The PDK used here is ASAP7 with modified .lib files: the timing, capacitance and power values were changed, while the .lef, .gds and wire RC files are unchanged. All results below are for the modified .lib, and differ from what the original PDK gives.

### src/rtl/srio_pkg.sv
// srio_pkg: shared SRIO NWRITE constants, FSM states and HELLO header assembly
package srio_pkg;

    localparam logic [3:0] FTYPE_NWRITE   = 4'h5;
    localparam logic [3:0] TTYPE_NWRITE   = 4'h4;
    localparam logic [3:0] TTYPE_NWRITE_R = 4'h5;

    localparam int HDR_TID_LSB   = 56;
    localparam int HDR_FTYPE_LSB = 52;
    localparam int HDR_TTYPE_LSB = 48;
    localparam int HDR_PRIO_LSB  = 45;
    localparam int HDR_CRF_BIT   = 44;
    localparam int HDR_SIZE_LSB  = 36;

    typedef enum logic [1:0] {ST_IDLE, ST_HDR, ST_DATA, ST_DONE} state_e;

    function automatic logic [63:0] hello_hdr(
        input logic [7:0]  tid,
        input logic [3:0]  ttype,
        input logic [1:0]  prio,
        input logic        crf,
        input logic [7:0]  size,
        input logic [33:0] addr
    );
        logic [63:0] h;
        h = '0;
        h[HDR_TID_LSB +: 8]   = tid;
        h[HDR_FTYPE_LSB +: 4] = FTYPE_NWRITE;
        h[HDR_TTYPE_LSB +: 4] = ttype;
        h[HDR_PRIO_LSB +: 2]  = prio;
        h[HDR_CRF_BIT]        = crf;
        h[HDR_SIZE_LSB +: 8]  = size;
        h[33:0]               = addr;
        return h;
    endfunction

endpackage

### src/rtl/nwrite_seg_calc.sv
// nwrite_seg_calc: payload size, beat count and last-segment flag for the next packet
module nwrite_seg_calc #(
    parameter int MAX_SEG_BYTES = 256
) (
    input  logic [12:0] rem_bytes_i,
    output logic [8:0]  seg_bytes_o,
    output logic [5:0]  seg_beats_o,
    output logic        last_seg_o
);

    assign last_seg_o  = rem_bytes_i <= 13'(MAX_SEG_BYTES);
    // When this is the last segment the remainder fits in 9 bits, so the slice is lossless.
    assign seg_bytes_o = last_seg_o ? rem_bytes_i[8:0] : 9'(MAX_SEG_BYTES);
    assign seg_beats_o = 6'((seg_bytes_o + 9'd7) >> 3);

endmodule

### src/rtl/nwrite_req_pack.sv
// nwrite_req_pack: splits a user write into HELLO NWRITE/NWRITE_R packets on the ireq stream
module nwrite_req_pack
    import srio_pkg::*;
#(
    parameter int         MAX_SEG_BYTES = 256,
    parameter logic [1:0] PRIO          = 2'b01,
    parameter logic       CRF           = 1'b0,
    parameter int         WITH_RESP     = 0,
    parameter logic [7:0] TID_INIT      = 8'h00
) (
    input  logic        log_clk,
    input  logic        log_rst_n,
    input  logic [33:0] user_addr_in,
    input  logic [11:0] user_tsize_in,
    input  logic [63:0] user_tdata_in,
    input  logic        user_tvalid_in,
    input  logic [7:0]  user_tkeep_in,
    input  logic        user_tlast_in,
    output logic        user_tready_o,
    output logic        nwr_ready_o,
    output logic        nwr_busy_o,
    output logic        nwr_done_o,
    output logic        len_err_o,
    input  logic [15:0] src_id_in,
    input  logic [15:0] dest_id_in,
    output logic [63:0] ireq_tdata_o,
    output logic        ireq_tvalid_o,
    output logic [7:0]  ireq_tkeep_o,
    output logic        ireq_tlast_o,
    output logic [31:0] ireq_tuser_o,
    input  logic        ireq_tready_in
);

    localparam logic [3:0] TTYPE = (WITH_RESP != 0) ? TTYPE_NWRITE_R : TTYPE_NWRITE;

    state_e      state_q, state_d;
    logic [33:0] addr_q, addr_d;
    logic [12:0] rem_q, rem_d;
    logic [7:0]  tid_q, tid_d;
    logic [5:0]  cnt_q, cnt_d;
    logic        len_err_q, len_err_d;
    logic [8:0]  seg_bytes;
    logic [5:0]  seg_beats;
    logic        last_seg;
    logic        final_beat;
    logic        early_last;

    nwrite_seg_calc #(.MAX_SEG_BYTES(MAX_SEG_BYTES)) u_seg_calc (
        .rem_bytes_i (rem_q),
        .seg_bytes_o (seg_bytes),
        .seg_beats_o (seg_beats),
        .last_seg_o  (last_seg)
    );

    assign nwr_ready_o = log_rst_n && state_q == ST_IDLE;
    assign nwr_busy_o  = state_q == ST_HDR || state_q == ST_DATA;
    assign nwr_done_o  = state_q == ST_DONE;
    assign len_err_o   = len_err_q;

    // State and transfer bookkeeping registers; reset drops any packet in flight.
    always_ff @(posedge log_clk or negedge log_rst_n) begin
        if (!log_rst_n) begin
            state_q   <= ST_IDLE;
            addr_q    <= '0;
            rem_q     <= '0;
            tid_q     <= TID_INIT;
            cnt_q     <= '0;
            len_err_q <= 1'b0;
        end else begin
            state_q   <= state_d;
            addr_q    <= addr_d;
            rem_q     <= rem_d;
            tid_q     <= tid_d;
            cnt_q     <= cnt_d;
            len_err_q <= len_err_d;
        end
    end

    // Next-state logic plus header emission and combinational data pass-through.
    always_comb begin
        state_d       = state_q;
        addr_d        = addr_q;
        rem_d         = rem_q;
        tid_d         = tid_q;
        cnt_d         = cnt_q;
        len_err_d     = 1'b0;
        user_tready_o = 1'b0;
        ireq_tdata_o  = '0;
        ireq_tvalid_o = 1'b0;
        ireq_tkeep_o  = '0;
        ireq_tlast_o  = 1'b0;
        ireq_tuser_o  = '0;
        final_beat    = last_seg && cnt_q == 6'd1;
        early_last    = user_tlast_in && !final_beat;
        case (state_q)
            ST_IDLE: begin
                if (user_tvalid_in) begin
                    addr_d  = user_addr_in;
                    rem_d   = 13'(user_tsize_in) + 13'd1;
                    state_d = ST_HDR;
                end
            end
            ST_HDR: begin
                ireq_tvalid_o = 1'b1;
                ireq_tkeep_o  = 8'hFF;
                ireq_tuser_o  = {src_id_in, dest_id_in};
                ireq_tdata_o  = hello_hdr(tid_q, TTYPE, PRIO, CRF, 8'(seg_bytes - 9'd1), addr_q);
                if (ireq_tready_in) begin
                    tid_d   = tid_q + 8'd1;
                    cnt_d   = seg_beats;
                    state_d = ST_DATA;
                end
            end
            ST_DATA: begin
                ireq_tdata_o  = user_tdata_in;
                ireq_tvalid_o = user_tvalid_in;
                user_tready_o = ireq_tready_in;
                ireq_tuser_o  = {src_id_in, dest_id_in};
                ireq_tkeep_o  = final_beat ? user_tkeep_in : 8'hFF;
                ireq_tlast_o  = cnt_q == 6'd1 || early_last;
                if (user_tvalid_in && ireq_tready_in) begin
                    cnt_d = cnt_q - 6'd1;
                    if (early_last) begin
                        len_err_d = 1'b1;
                        state_d   = ST_DONE;
                    end else if (cnt_q == 6'd1) begin
                        rem_d     = rem_q - 13'(seg_bytes);
                        addr_d    = addr_q + 34'(seg_bytes);
                        state_d   = last_seg ? ST_DONE : ST_HDR;
                        len_err_d = last_seg && !user_tlast_in;
                    end
                end
            end
            default: state_d = ST_IDLE;
        endcase
    end

endmodule

### config.mk
export PLATFORM = asap7
export DESIGN_NAME = nwrite_req_pack
export DESIGN_NICKNAME = d
export VERILOG_FILES = /design/src/rtl/srio_pkg.sv /design/src/rtl/nwrite_seg_calc.sv /design/src/rtl/nwrite_req_pack.sv
export SDC_FILE = /design/constraint.sdc
export NUM_CORES = 1
export LEC_CHECK = 0
export CAP_MARGIN = 25
export CORE_ASPECT_RATIO = 0.8
export CORE_MARGIN = 1
export CORE_UTILIZATION = 50
export CORNER = TC
export CTS_CLUSTER_DIAMETER = 25
export DETAILED_ROUTE_END_ITERATION = 10
export DONT_BUFFER_PORTS = 1
export GPL_TIMING_DRIVEN = 1
export PLACE_DENSITY_LB_ADDON = 0.08
export RECOVER_POWER = 100
export SLEW_MARGIN = 10
export SYNTH_ARGS = -nofsm -noshare
export SYNTH_HDL_FRONTEND = slang
export SYNTH_SLANG_ARGS = --single-unit
export TC_NLDM_LIB_FILES = /design/modified/asap7sc7p5t_AO_RVT_TT_nldm_211120.lib /design/modified/asap7sc7p5t_INVBUF_RVT_TT_nldm_220122.lib /design/modified/asap7sc7p5t_OA_RVT_TT_nldm_211120.lib /design/modified/asap7sc7p5t_SIMPLE_RVT_TT_nldm_211120.lib /design/modified/asap7sc7p5t_SEQ_RVT_TT_nldm_220123.lib
### constraint.sdc
# times in ps, capacitances in fF
create_clock -name log_clk -period 570 [get_ports log_clk]
set_input_delay 57 -clock log_clk [delete_from_list [all_inputs] [get_ports log_clk]]
set_output_delay 57 -clock log_clk [all_outputs]
set_load 2 [all_outputs]
### asap7_excerpts/config.mk
# Excerpt of asap7/config.mk
# A value set with ?= is a default, which the design's own settings replace.
export DONT_USE_CELLS          = *x1p*_ASAP7* *xp*_ASAP7*
export DONT_USE_CELLS          += SDF* ICG*
export MIN_ROUTING_LAYER       ?= M2
export MIN_CLK_ROUTING_LAYER   ?= M4
export MAX_ROUTING_LAYER       ?= M7
### asap7_excerpts/tech.lef
# Excerpt of asap7/lef/asap7_tech_1x_201209.lef
LAYER M1
  TYPE ROUTING ;
  DIRECTION VERTICAL ;
  PITCH 0.036 ;
  WIDTH 0.018 ;
END M1
LAYER M2
  TYPE ROUTING ;
  DIRECTION HORIZONTAL ;
  WIDTH 0.018 ;
  PITCH 0.045 0.036 ;
END M2
LAYER M3
  TYPE ROUTING ;
  DIRECTION VERTICAL ;
  PITCH 0.036 ;
  WIDTH 0.018 ;
END M3
LAYER M4
  TYPE ROUTING ;
  DIRECTION HORIZONTAL ;
  PITCH 0.048 ;
  WIDTH 0.024 ;
END M4
LAYER M5
  TYPE ROUTING ;
  DIRECTION VERTICAL ;
  PITCH 0.048 ;
  WIDTH 0.024 ;
END M5
LAYER M6
  TYPE ROUTING ;
  DIRECTION HORIZONTAL ;
  PITCH 0.064 ;
  WIDTH 0.032 ;
END M6
LAYER M7
  TYPE ROUTING ;
  DIRECTION VERTICAL ;
  PITCH 0.064 ;
  WIDTH 0.032 ;
  TYPE ROUTING ;
  DIRECTION VERTICAL ;
END M7
# Excerpt of asap7/lef/asap7sc7p5t_28_R_1x_220121a.lef
SITE asap7sc7p5t
  CLASS CORE ;
  SIZE 0.054 BY 0.270 ;
END asap7sc7p5t
### asap7_excerpts/setRC.tcl
# Excerpt of asap7/setRC.tcl
# kohm/um and fF/um, for estimates until the routed wires are extracted.
set_layer_rc -layer M2 -resistance 4.62311E-02 -capacitance 1.84542E-01
set_layer_rc -layer M3 -resistance 3.63251E-02 -capacitance 1.53955E-01
set_layer_rc -layer M4 -resistance 2.03083E-02 -capacitance 1.89434E-01
set_layer_rc -layer M5 -resistance 1.93005E-02 -capacitance 1.71593E-01
set_layer_rc -layer M6 -resistance 1.18619E-02 -capacitance 1.76146E-01
set_layer_rc -layer M7 -resistance 1.25311E-02 -capacitance 1.47030E-01
set_wire_rc -signal -resistance 3.23151E-02 -capacitance 1.73323E-01
set_wire_rc -clock -resistance 5.13971E-02 -capacitance 1.44549E-01
### asap7_excerpts/modified/cells.lib
/* modified .lib (not the original values) */
/* An excerpt, not the whole library; the values are the modified ones that the flow read. Cells:
   for some kinds of gate, the type with the most total area after synthesis (run 1). Some cells of
   the worst setup path after synthesis (run 1) are included. Delay tables are given for some arcs
   of that path, cut to the rows and columns near its slews and loads. Where several tables fit an
   arc's edges, the slowest sets its delay; tables that set no delay on this path are left out. The
   other tables are samples, cut to their first index points. Units and nominal conditions, the same
   in each file, are given once. Other cells, attributes and tables are omitted. */
/* /design/modified/asap7sc7p5t_AO_RVT_TT_nldm_211120.lib (modified) */
library (asap7sc7p5t_AO_RVT_TT_nldm_211120) {
  delay_model : table_lookup;
  capacitive_load_unit (1,ff);
  leakage_power_unit : "1pW";
  time_unit : "1ps";
  voltage_unit : "1V";
  input_threshold_pct_fall : 50;
  input_threshold_pct_rise : 50;
  nom_voltage : 0.7;
  output_threshold_pct_fall : 50;
  output_threshold_pct_rise : 50;
  slew_lower_threshold_pct_fall : 10;
  slew_lower_threshold_pct_rise : 10;
  slew_upper_threshold_pct_fall : 90;
  slew_upper_threshold_pct_rise : 90;
  lu_table_template (delay_template_7x7_x1) {
    variable_1 : input_net_transition;
    variable_2 : total_output_net_capacitance;
  }
  power_lut_template (power_template_7x7_x1) {
    variable_1 : input_transition_time;
    variable_2 : total_output_net_capacitance;
  }
  cell (AO22x1_ASAP7_75t_R) {
    area : 0.13122;
    leakage_power () {
      value : 52.644;
    }
    pin (Y) {
      direction : output;
      function : "(A1 * A2) + (B1 * B2)";
      internal_power () {
        related_pin : "B2";
        when : "(!A1 * !A2 * B1)";
        rise_power (power_template_7x7_x1) {
          index_1 ("5, 10, 20");
          index_2 ("0.72, 1.44");
          values ( \
            "0.0902616, 0.0939609", \
            "0.0878004, 0.0911221", \
            "0.0836407, 0.0858271" \
          );
        }
      }
    }
    pin (A1) {
      direction : input;
      capacitance : 0.403149;
      rise_capacitance : 0.403149;
      fall_capacitance : 0.402555;
    }
    pin (A2) {
      direction : input;
      capacitance : 0.441262;
      rise_capacitance : 0.4366;
      fall_capacitance : 0.441262;
    }
    pin (B1) {
      direction : input;
      capacitance : 0.428687;
      rise_capacitance : 0.428687;
      fall_capacitance : 0.422916;
    }
    pin (B2) {
      direction : input;
      capacitance : 0.457317;
      rise_capacitance : 0.457317;
      fall_capacitance : 0.457098;
    }
  }
  cell (AOI21x1_ASAP7_75t_R) {
    area : 0.11664;
    pin (Y) {
      direction : output;
      function : "(!A1 * !B) + (!A2 * !B)";
      timing () {
        related_pin : "A1";
        timing_sense : negative_unate;
        timing_type : combinational;
        cell_fall (delay_template_7x7_x1) {
          index_1 ("20, 40");
          index_2 ("2.88, 5.76");
          values ( \
            "14.9921, 21.3452", \
            "19.544, 26.6988" \
          );
        }
      }
    }
    pin (A1) {
      direction : input;
      capacitance : 1.20152;
      rise_capacitance : 1.18674;
      fall_capacitance : 1.20152;
    }
    pin (A2) {
      direction : input;
      capacitance : 1.04035;
      rise_capacitance : 1.04035;
      fall_capacitance : 1.03946;
    }
    pin (B) {
      direction : input;
      capacitance : 1.22512;
      rise_capacitance : 1.22512;
      fall_capacitance : 1.22299;
    }
  }
}
/* /design/modified/asap7sc7p5t_INVBUF_RVT_TT_nldm_220122.lib (modified) */
library (asap7sc7p5t_INVBUF_RVT_TT_nldm_211120) {
  lu_table_template (delay_template_7x7_x1) {
    variable_1 : input_net_transition;
    variable_2 : total_output_net_capacitance;
  }
  power_lut_template (power_template_7x7_x1) {
    variable_1 : input_transition_time;
    variable_2 : total_output_net_capacitance;
  }
  cell (BUFx2_ASAP7_75t_R) {
    area : 0.0729;
    leakage_power () {
      value : 100.955;
    }
    pin (Y) {
      direction : output;
      function : "A";
      timing () {
        related_pin : "A";
        timing_sense : positive_unate;
        timing_type : combinational;
        cell_rise (delay_template_7x7_x1) {
          index_1 ("5, 10, 20");
          index_2 ("2.88, 5.76, 11.52");
          values ( \
            "20.9046, 27.0723, 38.8803", \
            "22.6678, 28.9485, 40.6862", \
            "26.0253, 32.1658, 43.9007" \
          );
        }
      }
      internal_power () {
        related_pin : "A";
        rise_power (power_template_7x7_x1) {
          index_1 ("5, 10, 20");
          index_2 ("1.44, 2.88, 5.76");
          values ( \
            "0.172055, 0.180283, 0.187713", \
            "0.168447, 0.175991, 0.184405", \
            "0.160935, 0.165752, 0.171154" \
          );
        }
      }
    }
    pin (A) {
      direction : input;
      capacitance : 0.411395;
      rise_capacitance : 0.411395;
      fall_capacitance : 0.411357;
    }
  }
  cell (INVx1_ASAP7_75t_R) {
    area : 0.04374;
    leakage_power () {
      value : 46.0429;
    }
    pin (Y) {
      direction : output;
      function : "!A";
      timing () {
        related_pin : "A";
        timing_sense : negative_unate;
        timing_type : combinational;
        cell_fall (delay_template_7x7_x1) {
          index_1 ("10, 20, 40, 80");
          index_2 ("0.72, 1.44, 2.88, 5.76");
          values ( \
            "6.71033, 8.83885, 12.908, 21.0098", \
            "8.79231, 11.6356, 16.0095, 24.0964", \
            "11.544, 15.5057, 21.3874, 30.4926", \
            "15.101, 20.6346, 28.881, 41.014" \
          );
        }
      }
    }
    pin (A) {
      direction : input;
      capacitance : 0.483544;
      rise_capacitance : 0.483544;
      fall_capacitance : 0.483325;
    }
  }
}
/* /design/modified/asap7sc7p5t_OA_RVT_TT_nldm_211120.lib (modified) */
library (asap7sc7p5t_OA_RVT_TT_nldm_211120) {
  lu_table_template (delay_template_7x7_x1) {
    variable_1 : input_net_transition;
    variable_2 : total_output_net_capacitance;
  }
  cell (OA21x2_ASAP7_75t_R) {
    area : 0.10206;
    leakage_power () {
      value : 103.137;
    }
    pin (Y) {
      direction : output;
      function : "(A1 * B) + (A2 * B)";
    }
    pin (A1) {
      direction : input;
      capacitance : 0.42156;
      rise_capacitance : 0.41583;
      fall_capacitance : 0.42156;
    }
    pin (A2) {
      direction : input;
      capacitance : 0.444517;
      rise_capacitance : 0.443782;
      fall_capacitance : 0.444517;
    }
    pin (B) {
      direction : input;
      capacitance : 0.435217;
      rise_capacitance : 0.435217;
      fall_capacitance : 0.429484;
    }
  }
  cell (OA33x2_ASAP7_75t_R) {
    area : 0.1458;
    pin (Y) {
      direction : output;
      function : "(A1 * B1) + (A1 * B2) + (A1 * B3) + (A2 * B1) + (A2 * B2) + (A2 * B3) + (A3 * B1) + (A3 * B2) + (A3 * B3)";
      timing () {
        related_pin : "B1";
        timing_sense : positive_unate;
        timing_type : combinational;
        when : "(A1 * !A2 * !A3 * !B2 * !B3)";
        cell_fall (delay_template_7x7_x1) {
          index_1 ("10, 20");
          index_2 ("1.44, 2.88, 5.76");
          values ( \
            "29.9642, 33.6225, 39.2951", \
            "31.3908, 35.0436, 40.7098" \
          );
        }
      }
    }
    pin (A1) {
      direction : input;
      capacitance : 0.391972;
      rise_capacitance : 0.391143;
      fall_capacitance : 0.391972;
    }
    pin (A2) {
      direction : input;
      capacitance : 0.369231;
      rise_capacitance : 0.369103;
      fall_capacitance : 0.369231;
    }
    pin (A3) {
      direction : input;
      capacitance : 0.418335;
      rise_capacitance : 0.418335;
      fall_capacitance : 0.412167;
    }
    pin (B1) {
      direction : input;
      capacitance : 0.417135;
      rise_capacitance : 0.412075;
      fall_capacitance : 0.417135;
    }
    pin (B2) {
      direction : input;
      capacitance : 0.402403;
      rise_capacitance : 0.397577;
      fall_capacitance : 0.402403;
    }
    pin (B3) {
      direction : input;
      capacitance : 0.444652;
      rise_capacitance : 0.444652;
      fall_capacitance : 0.444643;
    }
  }
}
/* /design/modified/asap7sc7p5t_SIMPLE_RVT_TT_nldm_211120.lib (modified) */
library (asap7sc7p5t_SIMPLE_RVT_TT_nldm_211120) {
  lu_table_template (delay_template_7x7_x1) {
    variable_1 : input_net_transition;
    variable_2 : total_output_net_capacitance;
  }
  cell (AND2x2_ASAP7_75t_R) {
    area : 0.08748;
    leakage_power () {
      value : 88.3737;
    }
    pin (Y) {
      direction : output;
      function : "(A * B)";
    }
    pin (A) {
      direction : input;
      capacitance : 0.497826;
      rise_capacitance : 0.497826;
      fall_capacitance : 0.484206;
    }
    pin (B) {
      direction : input;
      capacitance : 0.542112;
      rise_capacitance : 0.541806;
      fall_capacitance : 0.542112;
    }
  }
  cell (AND3x1_ASAP7_75t_R) {
    area : 0.08748;
    pin (Y) {
      direction : output;
      function : "(A * B * C)";
      timing () {
        related_pin : "B";
        timing_sense : positive_unate;
        timing_type : combinational;
        cell_rise (delay_template_7x7_x1) {
          index_1 ("10, 20, 40");
          index_2 ("0.72, 1.44");
          values ( \
            "19.0391, 21.993", \
            "20.8259, 23.7629", \
            "23.9021, 26.9397" \
          );
        }
      }
    }
    pin (A) {
      direction : input;
      capacitance : 0.607448;
      rise_capacitance : 0.606775;
      fall_capacitance : 0.607448;
    }
    pin (B) {
      direction : input;
      capacitance : 0.569605;
      rise_capacitance : 0.569605;
      fall_capacitance : 0.557334;
    }
    pin (C) {
      direction : input;
      capacitance : 0.568859;
      rise_capacitance : 0.568859;
      fall_capacitance : 0.555455;
    }
  }
  cell (FAx1_ASAP7_75t_R) {
    area : 0.20412;
    pin (CON) {
      direction : output;
      function : "(!A * !B) + (!A * !CI) + (!B * !CI)";
      timing () {
        related_pin : "B";
        timing_sense : negative_unate;
        timing_type : combinational;
        when : "(!A * CI)";
        cell_rise (delay_template_7x7_x1) {
          index_1 ("20, 40");
          index_2 ("0.72, 1.44");
          values ( \
            "28.1917, 34.7852", \
            "35.1645, 41.8756" \
          );
        }
      }
    }
    pin (SN) {
      direction : output;
      function : "(A * B * !CI) + (A * !B * CI) + (!A * B * CI) + (!A * !B * !CI)";
    }
    pin (A) {
      direction : input;
      capacitance : 1.46157;
      rise_capacitance : 1.45863;
      fall_capacitance : 1.46157;
    }
    pin (B) {
      direction : input;
      capacitance : 1.59737;
      rise_capacitance : 1.59669;
      fall_capacitance : 1.59737;
    }
    pin (CI) {
      direction : input;
      capacitance : 1.19557;
      rise_capacitance : 1.19384;
      fall_capacitance : 1.19557;
    }
  }
  cell (MAJx2_ASAP7_75t_R) {
    area : 0.13122;
    leakage_power () {
      value : 108.153;
    }
    pin (Y) {
      direction : output;
      function : "(A * B) + (A * C) + (B * C)";
    }
    pin (A) {
      direction : input;
      capacitance : 0.478094;
      rise_capacitance : 0.477803;
      fall_capacitance : 0.478094;
    }
    pin (B) {
      direction : input;
      capacitance : 0.902168;
      rise_capacitance : 0.895016;
      fall_capacitance : 0.902168;
    }
    pin (C) {
      direction : input;
      capacitance : 0.767208;
      rise_capacitance : 0.767208;
      fall_capacitance : 0.766542;
    }
  }
  cell (NAND2x1_ASAP7_75t_R) {
    area : 0.08748;
    leakage_power () {
      value : 48.3548;
    }
    pin (Y) {
      direction : output;
      function : "(!A) + (!B)";
      timing () {
        related_pin : "A";
        timing_sense : negative_unate;
        timing_type : combinational;
        cell_rise (delay_template_7x7_x1) {
          index_1 ("5, 10, 20");
          index_2 ("0.72, 1.44");
          values ( \
            "7.05643, 9.07208", \
            "8.2229, 10.3047", \
            "10.7105, 12.7531" \
          );
        }
      }
    }
    pin (A) {
      direction : input;
      capacitance : 1.01989;
      rise_capacitance : 1.01989;
      fall_capacitance : 0.98259;
    }
    pin (B) {
      direction : input;
      capacitance : 1.02004;
      rise_capacitance : 1.01851;
      fall_capacitance : 1.02004;
    }
  }
  cell (NOR2x1_ASAP7_75t_R) {
    area : 0.08748;
    leakage_power () {
      value : 71.3946;
    }
    pin (Y) {
      direction : output;
      function : "(!A * !B)";
      timing () {
        related_pin : "A";
        timing_sense : negative_unate;
        timing_type : combinational;
        cell_rise (delay_template_7x7_x1) {
          index_1 ("5, 10, 20");
          index_2 ("0.72, 1.44");
          values ( \
            "7.78677, 10.1407", \
            "9.04829, 11.4208", \
            "11.0512, 13.6912" \
          );
        }
      }
    }
    pin (A) {
      direction : input;
      capacitance : 0.941278;
      rise_capacitance : 0.905918;
      fall_capacitance : 0.941278;
    }
    pin (B) {
      direction : input;
      capacitance : 0.956149;
      rise_capacitance : 0.956149;
      fall_capacitance : 0.953827;
    }
  }
  cell (OR3x1_ASAP7_75t_R) {
    area : 0.08748;
    leakage_power () {
      value : 95.8229;
    }
    pin (Y) {
      direction : output;
      function : "(A) + (B) + (C)";
    }
    pin (A) {
      direction : input;
      capacitance : 0.567849;
      rise_capacitance : 0.567849;
      fall_capacitance : 0.565836;
    }
    pin (B) {
      direction : input;
      capacitance : 0.53094;
      rise_capacitance : 0.520073;
      fall_capacitance : 0.53094;
    }
    pin (C) {
      direction : input;
      capacitance : 0.531214;
      rise_capacitance : 0.519334;
      fall_capacitance : 0.531214;
    }
  }
  cell (OR4x1_ASAP7_75t_R) {
    area : 0.10206;
    pin (Y) {
      direction : output;
      function : "(A) + (B) + (C) + (D)";
      timing () {
        related_pin : "B";
        timing_sense : positive_unate;
        timing_type : combinational;
        cell_fall (delay_template_7x7_x1) {
          index_1 ("5, 10, 20");
          index_2 ("0.72, 1.44");
          values ( \
            "43.9526, 49.1601", \
            "45.2547, 50.4755", \
            "48.0465, 53.2534" \
          );
        }
      }
    }
    pin (A) {
      direction : input;
      capacitance : 0.572328;
      rise_capacitance : 0.572328;
      fall_capacitance : 0.568798;
    }
    pin (B) {
      direction : input;
      capacitance : 0.529781;
      rise_capacitance : 0.519431;
      fall_capacitance : 0.529781;
    }
    pin (C) {
      direction : input;
      capacitance : 0.525866;
      rise_capacitance : 0.515548;
      fall_capacitance : 0.525866;
    }
    pin (D) {
      direction : input;
      capacitance : 0.544543;
      rise_capacitance : 0.5326;
      fall_capacitance : 0.544543;
    }
  }
  cell (TIEHIx1_ASAP7_75t_R) {
    area : 0.04374;
    leakage_power () {
      value : 0.622551;
    }
    pin (H) {
      direction : output;
      function : "1";
    }
  }
  cell (XNOR2x2_ASAP7_75t_R) {
    area : 0.16038;
    leakage_power () {
      value : 141.922;
    }
    pin (Y) {
      direction : output;
      function : "(A * B) + (!A * !B)";
      timing () {
        related_pin : "A";
        timing_sense : positive_unate;
        timing_type : combinational;
        when : "B";
        cell_rise (delay_template_7x7_x1) {
          index_1 ("5, 10, 20");
          index_2 ("1.44, 2.88");
          values ( \
            "25.9192, 30.2934", \
            "27.2858, 31.6594", \
            "29.9467, 34.3058" \
          );
        }
      }
    }
    pin (A) {
      direction : input;
      capacitance : 0.797577;
      rise_capacitance : 0.794082;
      fall_capacitance : 0.797577;
    }
    pin (B) {
      direction : input;
      capacitance : 0.771085;
      rise_capacitance : 0.771085;
      fall_capacitance : 0.685331;
    }
  }
}
/* /design/modified/asap7sc7p5t_SEQ_RVT_TT_nldm_220123.lib (modified) */
library (asap7sc7p5t_SEQ_RVT_TT_nldm_220123) {
  lu_table_template (delay_template_7x7) {
    variable_1 : input_net_transition;
    variable_2 : total_output_net_capacitance;
  }
  power_lut_template (passive_power_template_7x1) {
    variable_1 : input_transition_time;
  }
  cell (DFFASRHQNx1_ASAP7_75t_R) {
    area : 0.37908;
    leakage_power () {
      value : 190.446;
    }
    pin (QN) {
      direction : output;
      function : "IQN";
      timing () {
        related_pin : "CLK";
        timing_sense : non_unate;
        timing_type : rising_edge;
        cell_rise (delay_template_7x7) {
          index_1 ("5, 10");
          index_2 ("0.72, 1.44, 2.88");
          values ( \
            "38.4645, 42.3544, 48.7512", \
            "39.758, 43.6467, 50.0478" \
          );
        }
      }
    }
    pin (CLK) {
      direction : input;
      capacitance : 0.439754;
      rise_capacitance : 0.439754;
      fall_capacitance : 0.438041;
      internal_power () {
        when : "(!D * !RESETN * !SETN * !QN)";
        rise_power (passive_power_template_7x1) {
          index_1 ("5, 10, 20");
          values ( \
            "0.229632, 0.227133, 0.222936" \
          );
        }
      }
    }
    pin (D) {
      direction : input;
      capacitance : 0.533595;
      rise_capacitance : 0.533595;
      fall_capacitance : 0.530817;
    }
    pin (RESETN) {
      direction : input;
      capacitance : 0.7028;
      rise_capacitance : 0.7028;
      fall_capacitance : 0.700458;
    }
    pin (SETN) {
      direction : input;
      capacitance : 1.02548;
      rise_capacitance : 1.02338;
      fall_capacitance : 1.02548;
    }
    ff (IQN,IQNN) {
      clear : "!SETN";
      clocked_on : "CLK";
      next_state : "!D";
      preset : "!RESETN";
    }
  }
}
The following results are with the modified .lib, not the original.
# [Yosys cells after proc, flatten, opt, wreduce, memory -nomap -nowiden]
# Index checks and enable logic that the tools add are counted.
# Widths: inputs -> output; s select.
[word_totals] regBits=64 in_bits=155 out_inout_bits=111 word_cells=73
[classes] addsub=7 magnitude_cmp=1 eq_ne=10 mux=32 reduce_logical=17
[ops] op="$mux 34" n=4
[ops] op="$pmux 64 s2" n=1
[ops] op="$pmux 34 s2" n=1
[ops] op="$mux 13" n=4
[ops] op="$add 34x9->34" n=1
[ops] op="$mux 32" n=1
[ops] op="$pmux 13 s2" n=1
[ops] op="$pmux 8 s2" n=1
[ops] op="$add 12x1->13 const B" n=1
[ops] op="$le 13x9->1 const B" n=1
[ops] op="$sub 13x9->13" n=1
[ops] op="$mux 2" n=6
[ops] op="$mux 6" n=2
[ops] op="$pmux 6 s2" n=1
[ops] op="$add 9x3->9 const B" n=1
[ops] op="$mux 9" n=1
[ops] op="$add 8x1->8 const B" n=1
[ops] op="$mux 8" n=1
[ops] op="$sub 8x1->8 const B" n=1
[ops] op="$eq 6x1->1 const B" n=1
[ops] op="$mux 1" n=6
[ops] op="$ne 2x2->1 const B" n=3
[ops] op="$pmux 2 s3" n=1
[ops] op="$sub 6x1->6 const B" n=1
[ops] op="other kinds (15)" n=24

# [Longest topological paths before layout]
# Gate-level depths: netlist (run 1).
[depth] depth_word=7 ltp_mapped=15 ltp_nobuf=12

# [Modules after synthesis]
# From an unflattened synthesis (run 1), not the netlist that was laid out.
[hier_totals] cells_unflattened=808 area_unflattened_um2=97.978
[modules_own_cells] module="nwrite_req_pack" instances=1 cells_per_inst=767 area_each_um2=93.968 seq_area_each_um2=24.261
[modules_own_cells] module="nwrite_seg_calc" instances=1 cells_per_inst=41 area_each_um2=4.010 seq_area_each_um2=0.000

# [Worst setup path before layout (run 1)]
# No wires, ideal clock.
[synth_timing] path_kind="flip-flop to flip-flop" start="register rem_q[2]" end="register addr_q[18]" setup_time_ps=5.9 t_arrival_ps=438.3 required_time_ps=564.1 setup_slack_ps=125.8 path_stages_with_launch=16 n_path_buf=3 synth_period_minus_slack_ps=444.2 cell_sequence="DFFASRHQNx1 BUFx2 AND3x1 BUFx2 AOI21x1 OR3x1 FAx1 INVx1 OA21x2 OA21x2 OA33x2 OA33x2 OA21x2 OR4x1 OA211x2 BUFx2"
[synth_via] elab_chain_cells=7 elab_cells_between_ends=12 classes_between="1 x add/sub; 1 x order compare; 1 x eq/ne; 5 x mux; 4 x reduce/logical"
[synth_lines] element="start: declaration" line_no="nwrite_req_pack.sv:38" source="logic [12:0] rem_q, rem_d;"
[synth_lines] element="start signal: assignment" line_no="nwrite_req_pack.sv:72" source="rem_q <= rem_d;"
[synth_lines] element="$le 13x9->1" line_no="nwrite_seg_calc.sv:11" source="assign last_seg_o = rem_bytes_i <= 13'(MAX_SEG_BYTES);"
[synth_lines] element="$mux 9" line_no="nwrite_seg_calc.sv:13" source="assign seg_bytes_o = last_seg_o ? rem_bytes_i[8:0] : 9'(MAX_SEG_BYTES);"
[synth_lines] element="$add 34x9->34" line_no="nwrite_req_pack.sv:128" source="addr_d = addr_q + 34'(seg_bytes);"
[synth_lines] element="$mux 34" line_no="nwrite_req_pack.sv:126" source="end else if (cnt_q == 6'd1) begin"
[synth_lines] element="$mux 34" line_no="nwrite_req_pack.sv:123" source="if (early_last) begin"
[synth_lines] element="$mux 34" line_no="nwrite_req_pack.sv:121" source="if (user_tvalid_in && ireq_tready_in) begin"
[synth_lines] element="$pmux 34 s2" line_no="nwrite_req_pack.sv:95" source="case (state_q)"
[synth_lines] element="end signal: assignment" line_no="nwrite_req_pack.sv:71" source="addr_q <= addr_d;"
[synth_lines] element="end: declaration" line_no="nwrite_req_pack.sv:37" source="logic [33:0] addr_q, addr_d;"
# Several ways; a longest one is shown, not always the timed one. The select of a mux whose other input is x is not followed.
# A chain may end at the register's enable or synchronous reset.

# [Final worst setup path (run 1)]
[layout_timing] start="register state_q[1]" end="output ireq_tuser_o[0]"
[layout_via] elab_chain_cells=3 elab_cells_between_ends=4 classes_between="2 x eq/ne; 1 x mux; 1 x reduce/logical"
[layout_lines] element="start: declaration" line_no="nwrite_req_pack.sv:36" source="state_e state_q, state_d;"
[layout_lines] element="start signal: assignment" line_no="nwrite_req_pack.sv:70" source="state_q <= state_d;"
[layout_lines] element="$eq 2x1->1 or $eq 2x2->1 (tied branches)" line_no="nwrite_req_pack.sv:95"
[layout_lines] element="$reduce_or 2->1 (no source line) *"
[layout_lines] element="$mux 32 *" line_no="nwrite_req_pack.sv:95"
[layout_lines] element="end: declaration" line_no="nwrite_req_pack.sv:30" source="output logic [31:0] ireq_tuser_o,"
# Mark *: on every way between the ends. The rest lies on a longest branch, timed or not.

# [Cells and area after synthesis (run 1), for the excerpt's cell types]
[synth_cells_by_type] cell_type="DFFASRHQNx1" n=64 area_um2=24.261
[synth_cells_by_type] cell_type="AO22x1" n=49 area_um2=6.430
[synth_cells_by_type] cell_type="BUFx2" n=82 area_um2=5.978
[synth_cells_by_type] cell_type="OR3x1" n=53 area_um2=4.636
[synth_cells_by_type] cell_type="AND2x2" n=51 area_um2=4.461
[synth_cells_by_type] cell_type="AND3x1" n=51 area_um2=4.461
[synth_cells_by_type] cell_type="XNOR2x2" n=27 area_um2=4.330
[synth_cells_by_type] cell_type="OA21x2" n=39 area_um2=3.980
[synth_cells_by_type] cell_type="INVx1" n=63 area_um2=2.756
[synth_cells_by_type] cell_type="OR4x1" n=22 area_um2=2.245
[synth_cells_by_type] cell_type="NAND2x1" n=21 area_um2=1.837
[synth_cells_by_type] cell_type="AOI21x1" n=14 area_um2=1.633
[synth_cells_by_type] cell_type="NOR2x1" n=13 area_um2=1.137
[synth_cells_by_type] cell_type="OA33x2" n=3 area_um2=0.437
[synth_cells_by_type] cell_type="MAJx2" n=3 area_um2=0.394
[synth_cells_by_type] cell_type="FAx1" n=1 area_um2=0.204
[synth_cells_by_type] cell_type="TIEHIx1" n=1 area_um2=0.044
[synth_cells_by_type] cell_type="other types (23)" n=202 area_um2=23.605
[synth_cells_by_type] cell_type="total" n=759 area_um2=92.831

# [Slew, load and delay along the worst setup path after synthesis (run 1)]
# No wires, ideal clock.
[synth_launch] path_kind="flip-flop to flip-flop" launch_clock_arrival_ps=0.0
[synth_path_arcs] cell_type="DFFASRHQNx1" arc="CLK -> QN" edges="rise -> rise" in_slew_ps=0.0 output_load_fF=0.41 arc_delay_ps=35.5 t_out_ps=35.5
[synth_path_arcs] cell_type="BUFx2" arc="A -> Y" edges="rise -> rise" in_slew_ps=12.0 output_load_fF=3.92 arc_delay_ps=25.6 t_out_ps=61.1
[synth_path_arcs] cell_type="AND3x1" arc="B -> Y" edges="rise -> rise" in_slew_ps=21.5 output_load_fF=0.41 arc_delay_ps=19.8 t_out_ps=80.9
[synth_path_arcs] cell_type="BUFx2" arc="A -> Y" edges="rise -> rise" in_slew_ps=8.2 output_load_fF=6.95 arc_delay_ps=30.7 t_out_ps=111.6
[synth_path_arcs] cell_type="AOI21x1" arc="A1 -> Y" edges="rise -> fall" in_slew_ps=34.7 output_load_fF=4.68 arc_delay_ps=22.7 t_out_ps=134.3
[synth_path_arcs] cell_type="OR3x1" arc="C -> Y" edges="fall -> fall" in_slew_ps=29.7 output_load_fF=1.60 arc_delay_ps=47.6 t_out_ps=181.9
[synth_path_arcs] cell_type="FAx1" arc="B -> CON" edges="fall -> rise" in_slew_ps=23.1 output_load_fF=0.48 arc_delay_ps=27.1 t_out_ps=209.0
[synth_path_arcs] cell_type="INVx1" arc="A -> Y" edges="rise -> fall" in_slew_ps=37.4 output_load_fF=2.21 arc_delay_ps=18.1 t_out_ps=227.1
[synth_path_arcs] cell_type="OA21x2" arc="A2 -> Y" edges="fall -> fall" in_slew_ps=20.3 output_load_fF=0.44 arc_delay_ps=20.2 t_out_ps=247.3
[synth_path_arcs] cell_type="OA21x2" arc="A2 -> Y" edges="fall -> fall" in_slew_ps=6.5 output_load_fF=0.44 arc_delay_ps=17.0 t_out_ps=264.3
[synth_path_arcs] cell_type="OA33x2" arc="B3 -> Y" edges="fall -> fall" in_slew_ps=6.4 output_load_fF=1.10 arc_delay_ps=27.4 t_out_ps=291.7
[synth_path_arcs] cell_type="OA33x2" arc="B1 -> Y" edges="fall -> fall" in_slew_ps=12.3 output_load_fF=2.97 arc_delay_ps=34.1 t_out_ps=325.8
[synth_path_arcs] cell_type="OA21x2" arc="A1 -> Y" edges="fall -> fall" in_slew_ps=17.6 output_load_fF=2.80 arc_delay_ps=23.6 t_out_ps=349.5
[synth_path_arcs] cell_type="OR4x1" arc="B -> Y" edges="fall -> fall" in_slew_ps=12.4 output_load_fF=0.29 arc_delay_ps=42.8 t_out_ps=392.3
[synth_path_arcs] cell_type="OA211x2" arc="B -> Y" edges="fall -> fall" in_slew_ps=14.3 output_load_fF=0.41 arc_delay_ps=27.6 t_out_ps=419.9
[synth_path_arcs] cell_type="BUFx2" arc="A -> Y" edges="fall -> fall" in_slew_ps=9.4 output_load_fF=0.53 arc_delay_ps=18.4 t_out_ps=438.3
[synth_capture] t_arrival_ps=438.3 required_time_ps=564.1 setup_slack_ps=125.8

The following results are with the modified .lib, not the original.
==> results_dict.tcl, run 1 <==
set metrics [dict create \
    pwr_density_cell_nw_per_um2 11200 \
    clk_pin_slew_ps 22 \
    fmax_mhz 2010 \
    dr.pass1.iters 4 \
    synthAdderAreaFrac_pct 0.644 \
    io-pin-count 266 \
    peakVddDrop_mv 3.86 \
    drt-wirelength-per-cell_microns 3.07 \
    grt_pass1_wl_mm 3.83 \
    cp_num_buf_inv 1 \
    cpMostUsedCell "AND2x2" \
    p_total_mw 1.05 \
    cpPeakStageDelay_ps 113 \
    period_needed_ps 498 \
    place_area_sq_um 91.9 \
    num-nets-final 915 \
    setup_violations 0 \
    drc 0 \
    antenna_cells 0 \
    cts_made_buffers 9 \
    dp_cells 824 \
    wl_m4_microns 416 \
    die_w_microns 17.2 \
    path_cells "INVx1 > AND2x2 > OR2x2 > AND2x2" \
    finalMaxSlewViolations 0 \
    cts.sinks 64 \
    synth_compound_area_share_pct 31.3 \
    syn_to_final_growth_pct 1.79 \
    endpoint_kind "output port" \
    ys_ff_latch 64 \
    ys_warn_count 1 \
    globalplace.congestion 0.577 \
    wl_m2_microns 965 \
    dpl.hpwl_mm 1.91 \
    worst_setup_path_start_kind "flip-flop" \
    fillCellCount 970 \
    portBuffers 0 \
    mostFrequentLayoutCells "64 x DFFASRHQNx1, 64 x TIEHIx1, 63 x INVx1" \
    ant_nets 0 \
    synthCells 759 \
    syn_area_sq_um 92.8 \
    final_area_sq_um 94.5 \
    cts_tree "done" \
    drtIter0Drc 228 \
    rows 44 \
    final_cells 851 \
    synth.avg_cell_area_sq_um 0.122 \
    tns_ps 0 \
    cts_buffer_depth 2 \
    root_buffer "BUFx4" \
    crit_required_ps 513 \
    layout-drive-gt1-share_pct 27.1 \
    place_ws_ps 112 \
    yosysSeqAreaShare_pct 26.1 \
    synthXorXnorAreaFrac_pct 6.05 \
    arrival_ps 441 \
    rsz0062_at_grt "false" \
    period_share_pct 87.3 \
    synth.distinct_cells 40 \
    maxCapViolCount 0 \
    initial_core_util_pct 51.5 \
    hold_violations 0 \
    slew_headroom_pct 2.19 \
    slowest_stage "OR2x2" \
    critical_path.top_delay_family "simple AND/OR/NAND/NOR gates" \
    htreeDepth 3 \
    clock_latency_ps 63 \
    grt_max_degree 67 \
    finalClockSkew_ps 3.50 \
    utilization_pct 52.4 \
    status "finished, final reports clean" \
    hp-class "input port to flip-flop" \
    async_reset_ff_share_pct 100 \
    fin_ws_ps 72.2 \
    path_class "flip-flop to output port" \
    grt_pass1_vias 6709 \
    die_height_microns 14.2 \
    synth_comb_area_leader "compound AO/OA/AOI/OAI gates" \
    timing.hold.ws_ps 4.60 \
    tightest_slew_ps 313 \
    vias_per_cell 9.01 \
    p_leak_nw 41.5 \
    core_sq_um 180 \
    path_max_fanout 41 \
    synthSimpleGateAreaFrac_pct 25.5 \
    wl_m3_mm 1.10 \
    via_count 7665 \
    grt_overflow 0 \
    grt_usage_pct 12.5 \
    ys.flop_type "DFFASRHQNx1" \
    die-area_sq_um 244 \
    finalWirelength_mm 2.61 \
]
[cells in the mapped netlist (3+ instances only)]
| master | instances | share of area, % |
|---|---|---|
| MAJx2 | 3 | 0.42 |
| OR2x2 | 14 | 1.3 |
| OAI22x1 | 10 | 1.6 |
| NOR2x1 | 13 | 1.2 |
| AOI221x1 | 4 | 0.88 |
| INVx1 | 63 | 3.0 |
| AND3x1 | 51 | 4.8 |
| XNOR2x2 | 27 | 4.7 |
| BUFx3 | 8 | 0.75 |
| AO21x1 | 53 | 5.0 |
| BUFx2 | 82 | 6.4 |
| AO22x1 | 49 | 6.9 |
| AND2x2 | 51 | 4.8 |
| AOI21x1 | 14 | 1.8 |
| OA21x2 | 39 | 4.3 |
| XOR2x2 | 8 | 1.4 |
| AND5x1 | 3 | 0.38 |
| AO32x1 | 14 | 1.8 |
| AOI211x1 | 4 | 0.75 |
| OA33x2 | 3 | 0.47 |
| OR5x1 | 9 | 1.1 |
| OR3x1 | 53 | 5.0 |
| NOR3x1 | 7 | 1.2 |
| AOI22x1 | 5 | 0.79 |
| AND4x1 | 8 | 0.88 |
| NAND2x1 | 21 | 2.0 |
| OAI21x1 | 22 | 2.8 |
| OA211x2 | 21 | 2.6 |
| OR4x1 | 22 | 2.4 |
| DFFASRHQNx1 | 64 | 26 |
[per-layer routing]
metal | track usage [%] | part of all wire [%] | up-vias
M1 | - | - | 2660
M2 | 29.9 | 37 | 4073
M3 | 22.0 | 42 | 792
M4 | 5.54 | 16 | 138
M5 | 3.74 | 4.9 | 2
M6 | 0 | 0.038 | 0
M7 | 0 | 0 | -
[flip-flops by register name (all words and copies together) (netlist names)]
signal and count:
addr_q 34, tid_q 8, state_q 2, rem_q 13
len_err_o 1, cnt_q 6
[area by class of cell]
| class | instances | area (sq um) | area share (%) |
|---|---|---|---|
| Tap cell | 88 | 2.57 | 2.72 |
| Clock inverter | 2 | 0.146 | 0.154 |
| Tie cell | 64 | 2.80 | 2.96 |
| Clock buffer | 13 | 1.68 | 1.77 |
| Timing Repair Buffer | 17 | 1.31 | 1.39 |
| Inverter | 63 | 2.76 | 2.92 |
| Multi-Input combinational cell | 540 | 59.0 | 62.4 |
| Sequential cell | 64 | 24.3 | 25.7 |
[path summary, 6_finish.rpt]
path / from / to / slack [ps] / cells after the start
setup / recovery: state_q[1] / ireq_tuser_o[0] / 72 / 4
hold / removal: ireq_tready_in / state_q[0] / 5 / 2
setup reg to reg: state_q[1] / addr_q[18] / 96 / 8
hold reg to reg: cnt_q[3] / cnt_q[3] / 44 / 1
max in group asynchronous: log_rst_n / rem_q[7] / 441 / 1
min in group asynchronous: log_rst_n / addr_q[3] / 61 / 1
[worst register-to-register path: stages (launching register included)]
cell and delay [ps]:
DFFASRHQNx1 88, INVx1 68, NAND2x1 24, AO21x1 36, NAND2x1 33, BUFx2 84, OR3x1 60, OR4x1 48
OA211x2 29
[power by group]
group	switching, mW	leakage (nW)	internal, mW
clock	0.0480	1.77	0.0546
sequential	0.100	7.36	0.187
combinational	0.398	32.4	0.265
total	0.547	41.5	0.507
[timing repair]
| action | in CTS | in global routing |
|---|---|---|
| hold buffers | 11 | 1 |
| endpoints found under the hold margin | 76 | 1 |
| setup endpoints to repair | 0 | 0 |
| setup buffers | 0 | 0 |
[cell families after synthesis]
logic type | count (synthesis)
XOR/XNOR | 35
buffers and inverters | 154
adder cells (fa/ha/maj) | 4
other | 1
AO/OA/AOI/OAI | 246
flip-flops | 64
AND/OR/NAND/NOR | 255
Power figures use the tool's default switching activity.
==> inputs of run 2 (changes only) <==
--- a/config.mk
+++ b/config.mk
@@ -19,5 +19,7 @@
 export SLEW_MARGIN = 10
 export SYNTH_ARGS = -nofsm -noshare
 export SYNTH_HDL_FRONTEND = slang
+export SYNTH_HIERARCHICAL = 1
+export SYNTH_MINIMUM_KEEP_SIZE = 0
 export SYNTH_SLANG_ARGS = --single-unit
 export TC_NLDM_LIB_FILES = /design/modified/asap7sc7p5t_AO_RVT_TT_nldm_211120.lib /design/modified/asap7sc7p5t_INVBUF_RVT_TT_nldm_220122.lib /design/modified/asap7sc7p5t_OA_RVT_TT_nldm_211120.lib /design/modified/asap7sc7p5t_SIMPLE_RVT_TT_nldm_211120.lib /design/modified/asap7sc7p5t_SEQ_RVT_TT_nldm_220123.lib
The following results are with the modified .lib, not the original.
==> results_dict.tcl, run 2 <==
set metrics [dict create \
    syn_to_final_growth_pct 3.01 \
    synth.avg_cell_area_sq_um 0.121 \
    core_sq_um 194 \
    violations "slew limit" \
    globalplace.congestion 0.591 \
    timing.hold.ws_ps 3.33 \
    synth.largest_area_cell "DFFASRHQNx1" \
    p_leak_nw 45.1 \
    die-area_sq_um 256 \
    endpoint "addr_q[22]" \
    path_cells "INVx1 > OR4x1 > OR5x1 > AOI21x1 > BUFx3 > AND2x2 > AND2x2 > FAx1 > INVx1 > MAJx2 > MAJx2 > AND3x1 > OR3x1 > NAND2x1 > OR5x1 > OA211x2" \
    slowest_stage "OR5x1" \
    dpl.hpwl_mm 1.89 \
    die_w_microns 17.7 \
    rows 46 \
    grt_pass1_vias 7206 \
    synth.distinct_cells 41 \
    mostFrequentLayoutCells "82 x INVx1, 71 x AND2x2, 69 x AO22x1" \
    synthCells 808 \
    grt_usage_pct 11.6 \
    maxCapViolCount 0 \
    drc 0 \
    grt_max_degree 65 \
    cts_buffer_depth 2 \
    io-pin-count 266 \
    clk_pin_slew_ps 26 \
    tightest_slew_ps 321 \
    crit_path_start "rem_q[2]" \
    top_regs "addr_q: 34 flops, rem_q: 13 flops, tid_q: 8 flops" \
    layout-drive-gt1-share_pct 31.4 \
    final_area_sq_um 101 \
    ff2ff_path_depth 16 \
    yosysMostFrequentCell "INVx1" \
    ys_ff_latch 64 \
    layout_commonest_cell "INVx1" \
    place_area_sq_um 97.8 \
    fillCellCount 1070 \
    rrSetupSlack_ps 26 \
    peakVddDrop_mv 4.51 \
    path_class "flip-flop to flip-flop" \
    cts.sinks 64 \
    die_height_microns 14.5 \
    ys_warn_count 33 \
    r2r-start "rem_q[2]" \
    cts_made_buffers 9 \
    status "finished, violations left" \
    worst_setup_path_start_kind "flip-flop" \
    arrival_ps 605 \
    antenna_cells 0 \
    fmax_mhz 1840 \
    finalWirelength_mm 2.55 \
    clock_latency_ps 65 \
    regMostFlops "addr_q" \
    vias_per_cell 8.62 \
    synthTopCellsByArea "DFFASRHQNx1 25%, AO22x1 9.2%, AND2x2 6.3%" \
    cpPeakStageDelay_ps 68 \
    slew_headroom_pct -0.346 \
    netlist_top_cells_count "83 x INVx1, 76 x BUFx2, 71 x AND2x2, 69 x AO22x1, 64 x DFFASRHQNx1" \
    num-nets-final 982 \
    ys.flop_type "DFFASRHQNx1" \
    period_share_pct 95.5 \
    yosysSeqAreaShare_pct 24.8 \
    hold_violations 0 \
    finalClockSkew_ps 4.65 \
    drt-wirelength-per-cell_microns 2.77 \
    root_buffer "BUFx4" \
    rsz0062_at_grt "false" \
    grt_pass1_wl_mm 3.81 \
    endpoint_kind "flip-flop" \
    cts_tree "done" \
    r2r-end "addr_q[22]" \
    setup_violations 0 \
    largest_register_ffs 34 \
    initial_core_util_pct 50.5 \
    synth_top_area_share_pct 24.8 \
    hp-class "input port to flip-flop" \
    path_max_fanout 9 \
    grt_overflow 0 \
    crit_required_ps 631 \
    period_needed_ps 544 \
    finalMaxSlewViolations 8 \
    tns_ps 0 \
    drtIter0Drc 238 \
    syn_area_sq_um 98.0 \
    ant_nets 0 \
    pwr_density_cell_nw_per_um2 12300 \
    htreeDepth 3 \
    via_count 7937 \
    async_reset_ff_share_pct 100 \
    portBuffers 0 \
    dr.pass1.iters 6 \
]
[run 2: worst min path at each step]
stage	cells after the start	from	endpoint	slack, ps
floorplan	1	addr_q[0]	addr_q[0]	41
global placement	1	rem_q[0]	rem_q[0]	43
detailed placement	0	log_rst_n	addr_q[19]	43
CTS	2	ireq_tready_in	cnt_q[1]	0.8
global route	3	user_addr_in[21]	addr_q[21]	0.1
finish	3	user_addr_in[21]	addr_q[21]	3
[run 2: cells by family (layout without fill, tap and decap cells)]
family | after synthesis | in the layout | share of synthesized area (%)
AND/OR/NAND/NOR | 255 | 255 | 24.2
adder cells (fa/ha/maj) | 20 | 20 | 2.90
flip-flops | 64 | 64 | 24.8
AO/OA/AOI/OAI | 254 | 254 | 30.1
other | 1 | 64 | 0.0446
buffers and inverters | 168 | 126 | 10.4
XOR/XNOR | 46 | 46 | 7.53
[run 2: timing repair]
| item | in CTS | in global routing |
|---|---|---|
| hold endpoints to repair | 73 | 5 |
| hold buffers | 10 | 3 |
| pin swaps | 2 | 2 |
| setup buffers | 2 | 1 |
| gates cloned | 0 | 0 |
| endpoints found under the setup margin | 2 | 3 |
[run 2: final cells by class]
cell class | count | area, sq um | share of cell area [%]
Multi-Input combinational cell | 575 | 63.5 | 62.9
Sequential cell | 64 | 24.3 | 24.0
Inverter | 83 | 3.65 | 3.61
Tie cell | 64 | 2.80 | 2.77
Tap cell | 92 | 2.68 | 2.66
Timing Repair Buffer | 27 | 2.07 | 2.05
Clock buffer | 10 | 1.24 | 1.23
Clock inverter | 6 | 0.773 | 0.766
[run 2: power breakdown]
| part | internal (mW) | leakage, nW | switching [mW] |
|---|---|---|---|
| clock | 0.0454 | 1.78 | 0.0550 |
| combinational | 0.374 | 36.0 | 0.503 |
| sequential | 0.184 | 7.31 | 0.0752 |
| total | 0.604 | 45.1 | 0.633 |
[run 2: layer usage]
metal	share of wire, %	global-route usage (%)	wire length [microns]	up-vias
M1	-	-	-	2803
M2	36	27.3	924	4330
M3	44	21.1	1120	642
M4	13	4.45	342	162
M5	6.3	4.44	161	0
M6	0	0	0	0
M7	0	0	0	-
[run 2: worst max-delay path: cells and delay by family, from the launching register on]
family                     cells  cell delay (ps)
DFF                            1               53
adders and majority gates      3               84
buffers and inverters          3               60
AOI/OAI and AO/OA              2               44
and+or+nand+nor                8              299
[run 2: per-stage QoR]
stage               power [mW]  setup slack (ps)  util [%]  cells
floorplan                 1.08              16.5         -    871
global placement          1.12              46.9      50.5    889
detailed placement        1.13              34.9      50.5    889
CTS                       1.24              3.42      52.0    917
global route              1.29              7.09      52.1    921
finish                    1.24              25.7      52.1    921
==> inputs of run 3 (changes only) <==
--- a/config.mk
+++ b/config.mk
@@ -14,7 +14,7 @@
 export DETAILED_ROUTE_END_ITERATION = 10
 export DONT_BUFFER_PORTS = 1
 export GPL_TIMING_DRIVEN = 1
-export PLACE_DENSITY_LB_ADDON = 0.08
+export PLACE_DENSITY = 0.65
 export RECOVER_POWER = 100
 export SLEW_MARGIN = 10
 export SYNTH_ARGS = -nofsm -noshare
==> constraint.sdc (replaced) <==
# times in ps, capacitances in fF
create_clock -name log_clk -period 590 [get_ports log_clk]
set_input_delay 59 -clock log_clk [delete_from_list [all_inputs] [get_ports log_clk]]
set_output_delay 59 -clock log_clk [all_outputs]
set_load 2 [all_outputs]
The following results are with the modified .lib, not the original.
==> results_dict.tcl, run 3 (same netlist as run 2, synthesis figures left out) <==
set metrics [dict create \
    status "finished, final reports clean" \
    regMostFlops "addr_q" \
    slew_headroom_pct 6.11 \
    layout_commonest_cell "INVx1" \
    maxCapViolCount 0 \
    cts_buffer_depth 2 \
    die-area_sq_um 256 \
    period_needed_ps 563 \
    dpl.hpwl_mm 1.96 \
    die_height_microns 14.5 \
    syn_to_final_growth_pct 2.68 \
    drtIter0Drc 220 \
    dr.pass1.iters 4 \
    mostFrequentLayoutCells "82 x INVx1, 71 x AND2x2, 69 x AO22x1" \
    path_class "flip-flop to output port" \
    cts_made_buffers 9 \
    core_sq_um 194 \
    hp-class "input port to flip-flop" \
    antenna_cells 0 \
    io-pin-count 266 \
    top_regs "addr_q: 34 flops, rem_q: 13 flops, tid_q: 8 flops" \
    globalplace.congestion 0.611 \
    tns_ps 0 \
    portBuffers 0 \
    worst_setup_path_start_kind "flip-flop" \
    pwr_density_cell_nw_per_um2 12000 \
    via_count 7960 \
    critical_path.top_delay_family "simple AND/OR/NAND/NOR gates" \
    period_share_pct 95.4 \
    tightest_slew_ps 300 \
    path_max_fanout 9 \
    num-nets-final 978 \
    grt_pass1_vias 7017 \
    htreeDepth 3 \
    die_w_microns 17.7 \
    drt-wirelength-per-cell_microns 2.84 \
    grt_usage_pct 11.7 \
    path_cells "INVx1 > OR4x1 > OR5x1 > AOI21x1 > BUFx3 > AND2x2 > OR3x1 > OR3x1 > OR3x1 > XNOR2x2 > AO22x1" \
    cts_tree "done" \
    p_total_mw 1.21 \
    peakVddDrop_mv 3.41 \
    setup_violations 0 \
    drc 0 \
    root_buffer "BUFx4" \
    cts.sinks 64 \
    fillCellCount 1079 \
    grt_max_degree 65 \
    fmax_mhz 1780 \
    finalClockSkew_ps 4.39 \
    initial_core_util_pct 50.5 \
    p_leak_nw 45.0 \
    layout-drive-gt1-share_pct 30.9 \
    crit_required_ps 531 \
    hold_violations 0 \
    grt_pass1_wl_mm 3.81 \
    clk_pin_slew_ps 23 \
    largest_register_ffs 34 \
    cp_num_buf_inv 2 \
    rows 46 \
    seq_area_sq_um 24.3 \
    cpMostUsedCell "OR3x1" \
    ant_nets 0 \
    rsz0062_at_grt "false" \
    finalWirelength_mm 2.60 \
    cpPeakStageDelay_ps 66 \
    grt_overflow 0 \
    arrival_ps 504 \
    endpoint_kind "output port" \
    vias_per_cell 8.69 \
    slowest_stage "OR5x1" \
    multi_input_area_sq_um 63.5 \
    clock_latency_ps 64 \
    finalMaxSlewViolations 0 \
]
[run 3: final cells by class]
class	count	area share, %
well taps	92	2.67
tie cells	64	2.78
clock buffers	14	1.94
flip-flops and latches	64	24.1
inverters	83	3.62
multi-input cells	575	63.1
clock inverters	1	0.0725
repair buffers	23	1.72
[run 3: worst paths after layout]
| check | start | to | slack [ps] | cells after the start |
|---|---|---|---|---|
| worst max-delay path | rem_q[1] | ireq_tdata_o[43] | 27 | 11 |
| worst min register to register | rem_q[0] | rem_q[0] | 44 | 1 |
| worst max register to register | rem_q[1] | addr_q[31] | 52 | 14 |
| worst min-delay path | ireq_tready_in | state_q[0] | 7 | 2 |
| min in group asynchronous | log_rst_n | addr_q[21] | 74 | 1 |
| max in group asynchronous | log_rst_n | rem_q[5] | 468 | 1 |
[run 3: what timing repair did]
action                     CTS  global route
hold endpoints to repair    71             2
setup buffers                1             1
hold buffers                 8             2
pin swaps                    2             1
setup endpoints to repair    1             1
[run 3: layer usage]
layer  GRT usage [%]  part of all wire, %  wire (microns)
M2              28.0                   36             939
M6                 0                    0               0
M5              3.74                  5.3             138
M3              21.0                   43            1120
M4              5.17                   16             405
M7                 0                    0               0
[run 3: where the power goes]
group          switching (mW)  internal, mW
sequential             0.0729         0.178
clock                  0.0473        0.0620
combinational           0.490         0.359
[run 3: stage by stage]
| step | hold slack, ps | worst slack (ps) | util (%) | instances | area [sq um] |
|---|---|---|---|---|---|
| floorplan | 41.0 | 36.5 | - | 871 | 101 |
| global placement | 42.9 | 69.3 | 50.5 | 889 | 97.8 |
| detailed placement | 43.2 | 56.1 | 50.5 | 889 | 97.8 |
| CTS | 0.642 | 9.28 | 51.9 | 913 | 101 |
| global route | 3.00 | 7.94 | 51.9 | 916 | 101 |
| finish | 7.34 | 27.0 | 51.9 | 916 | 101 |
[run 3: worst reg2reg max path: cells and delay by family (launching register included)]
kind                   cells  stage delay [ps]
AO/OA/AOI/OAI              5               97
buffers and inverters      3               94
AND/OR/NAND/NOR            5              242
XOR/XNOR                   1               41
flip-flops                 1               50
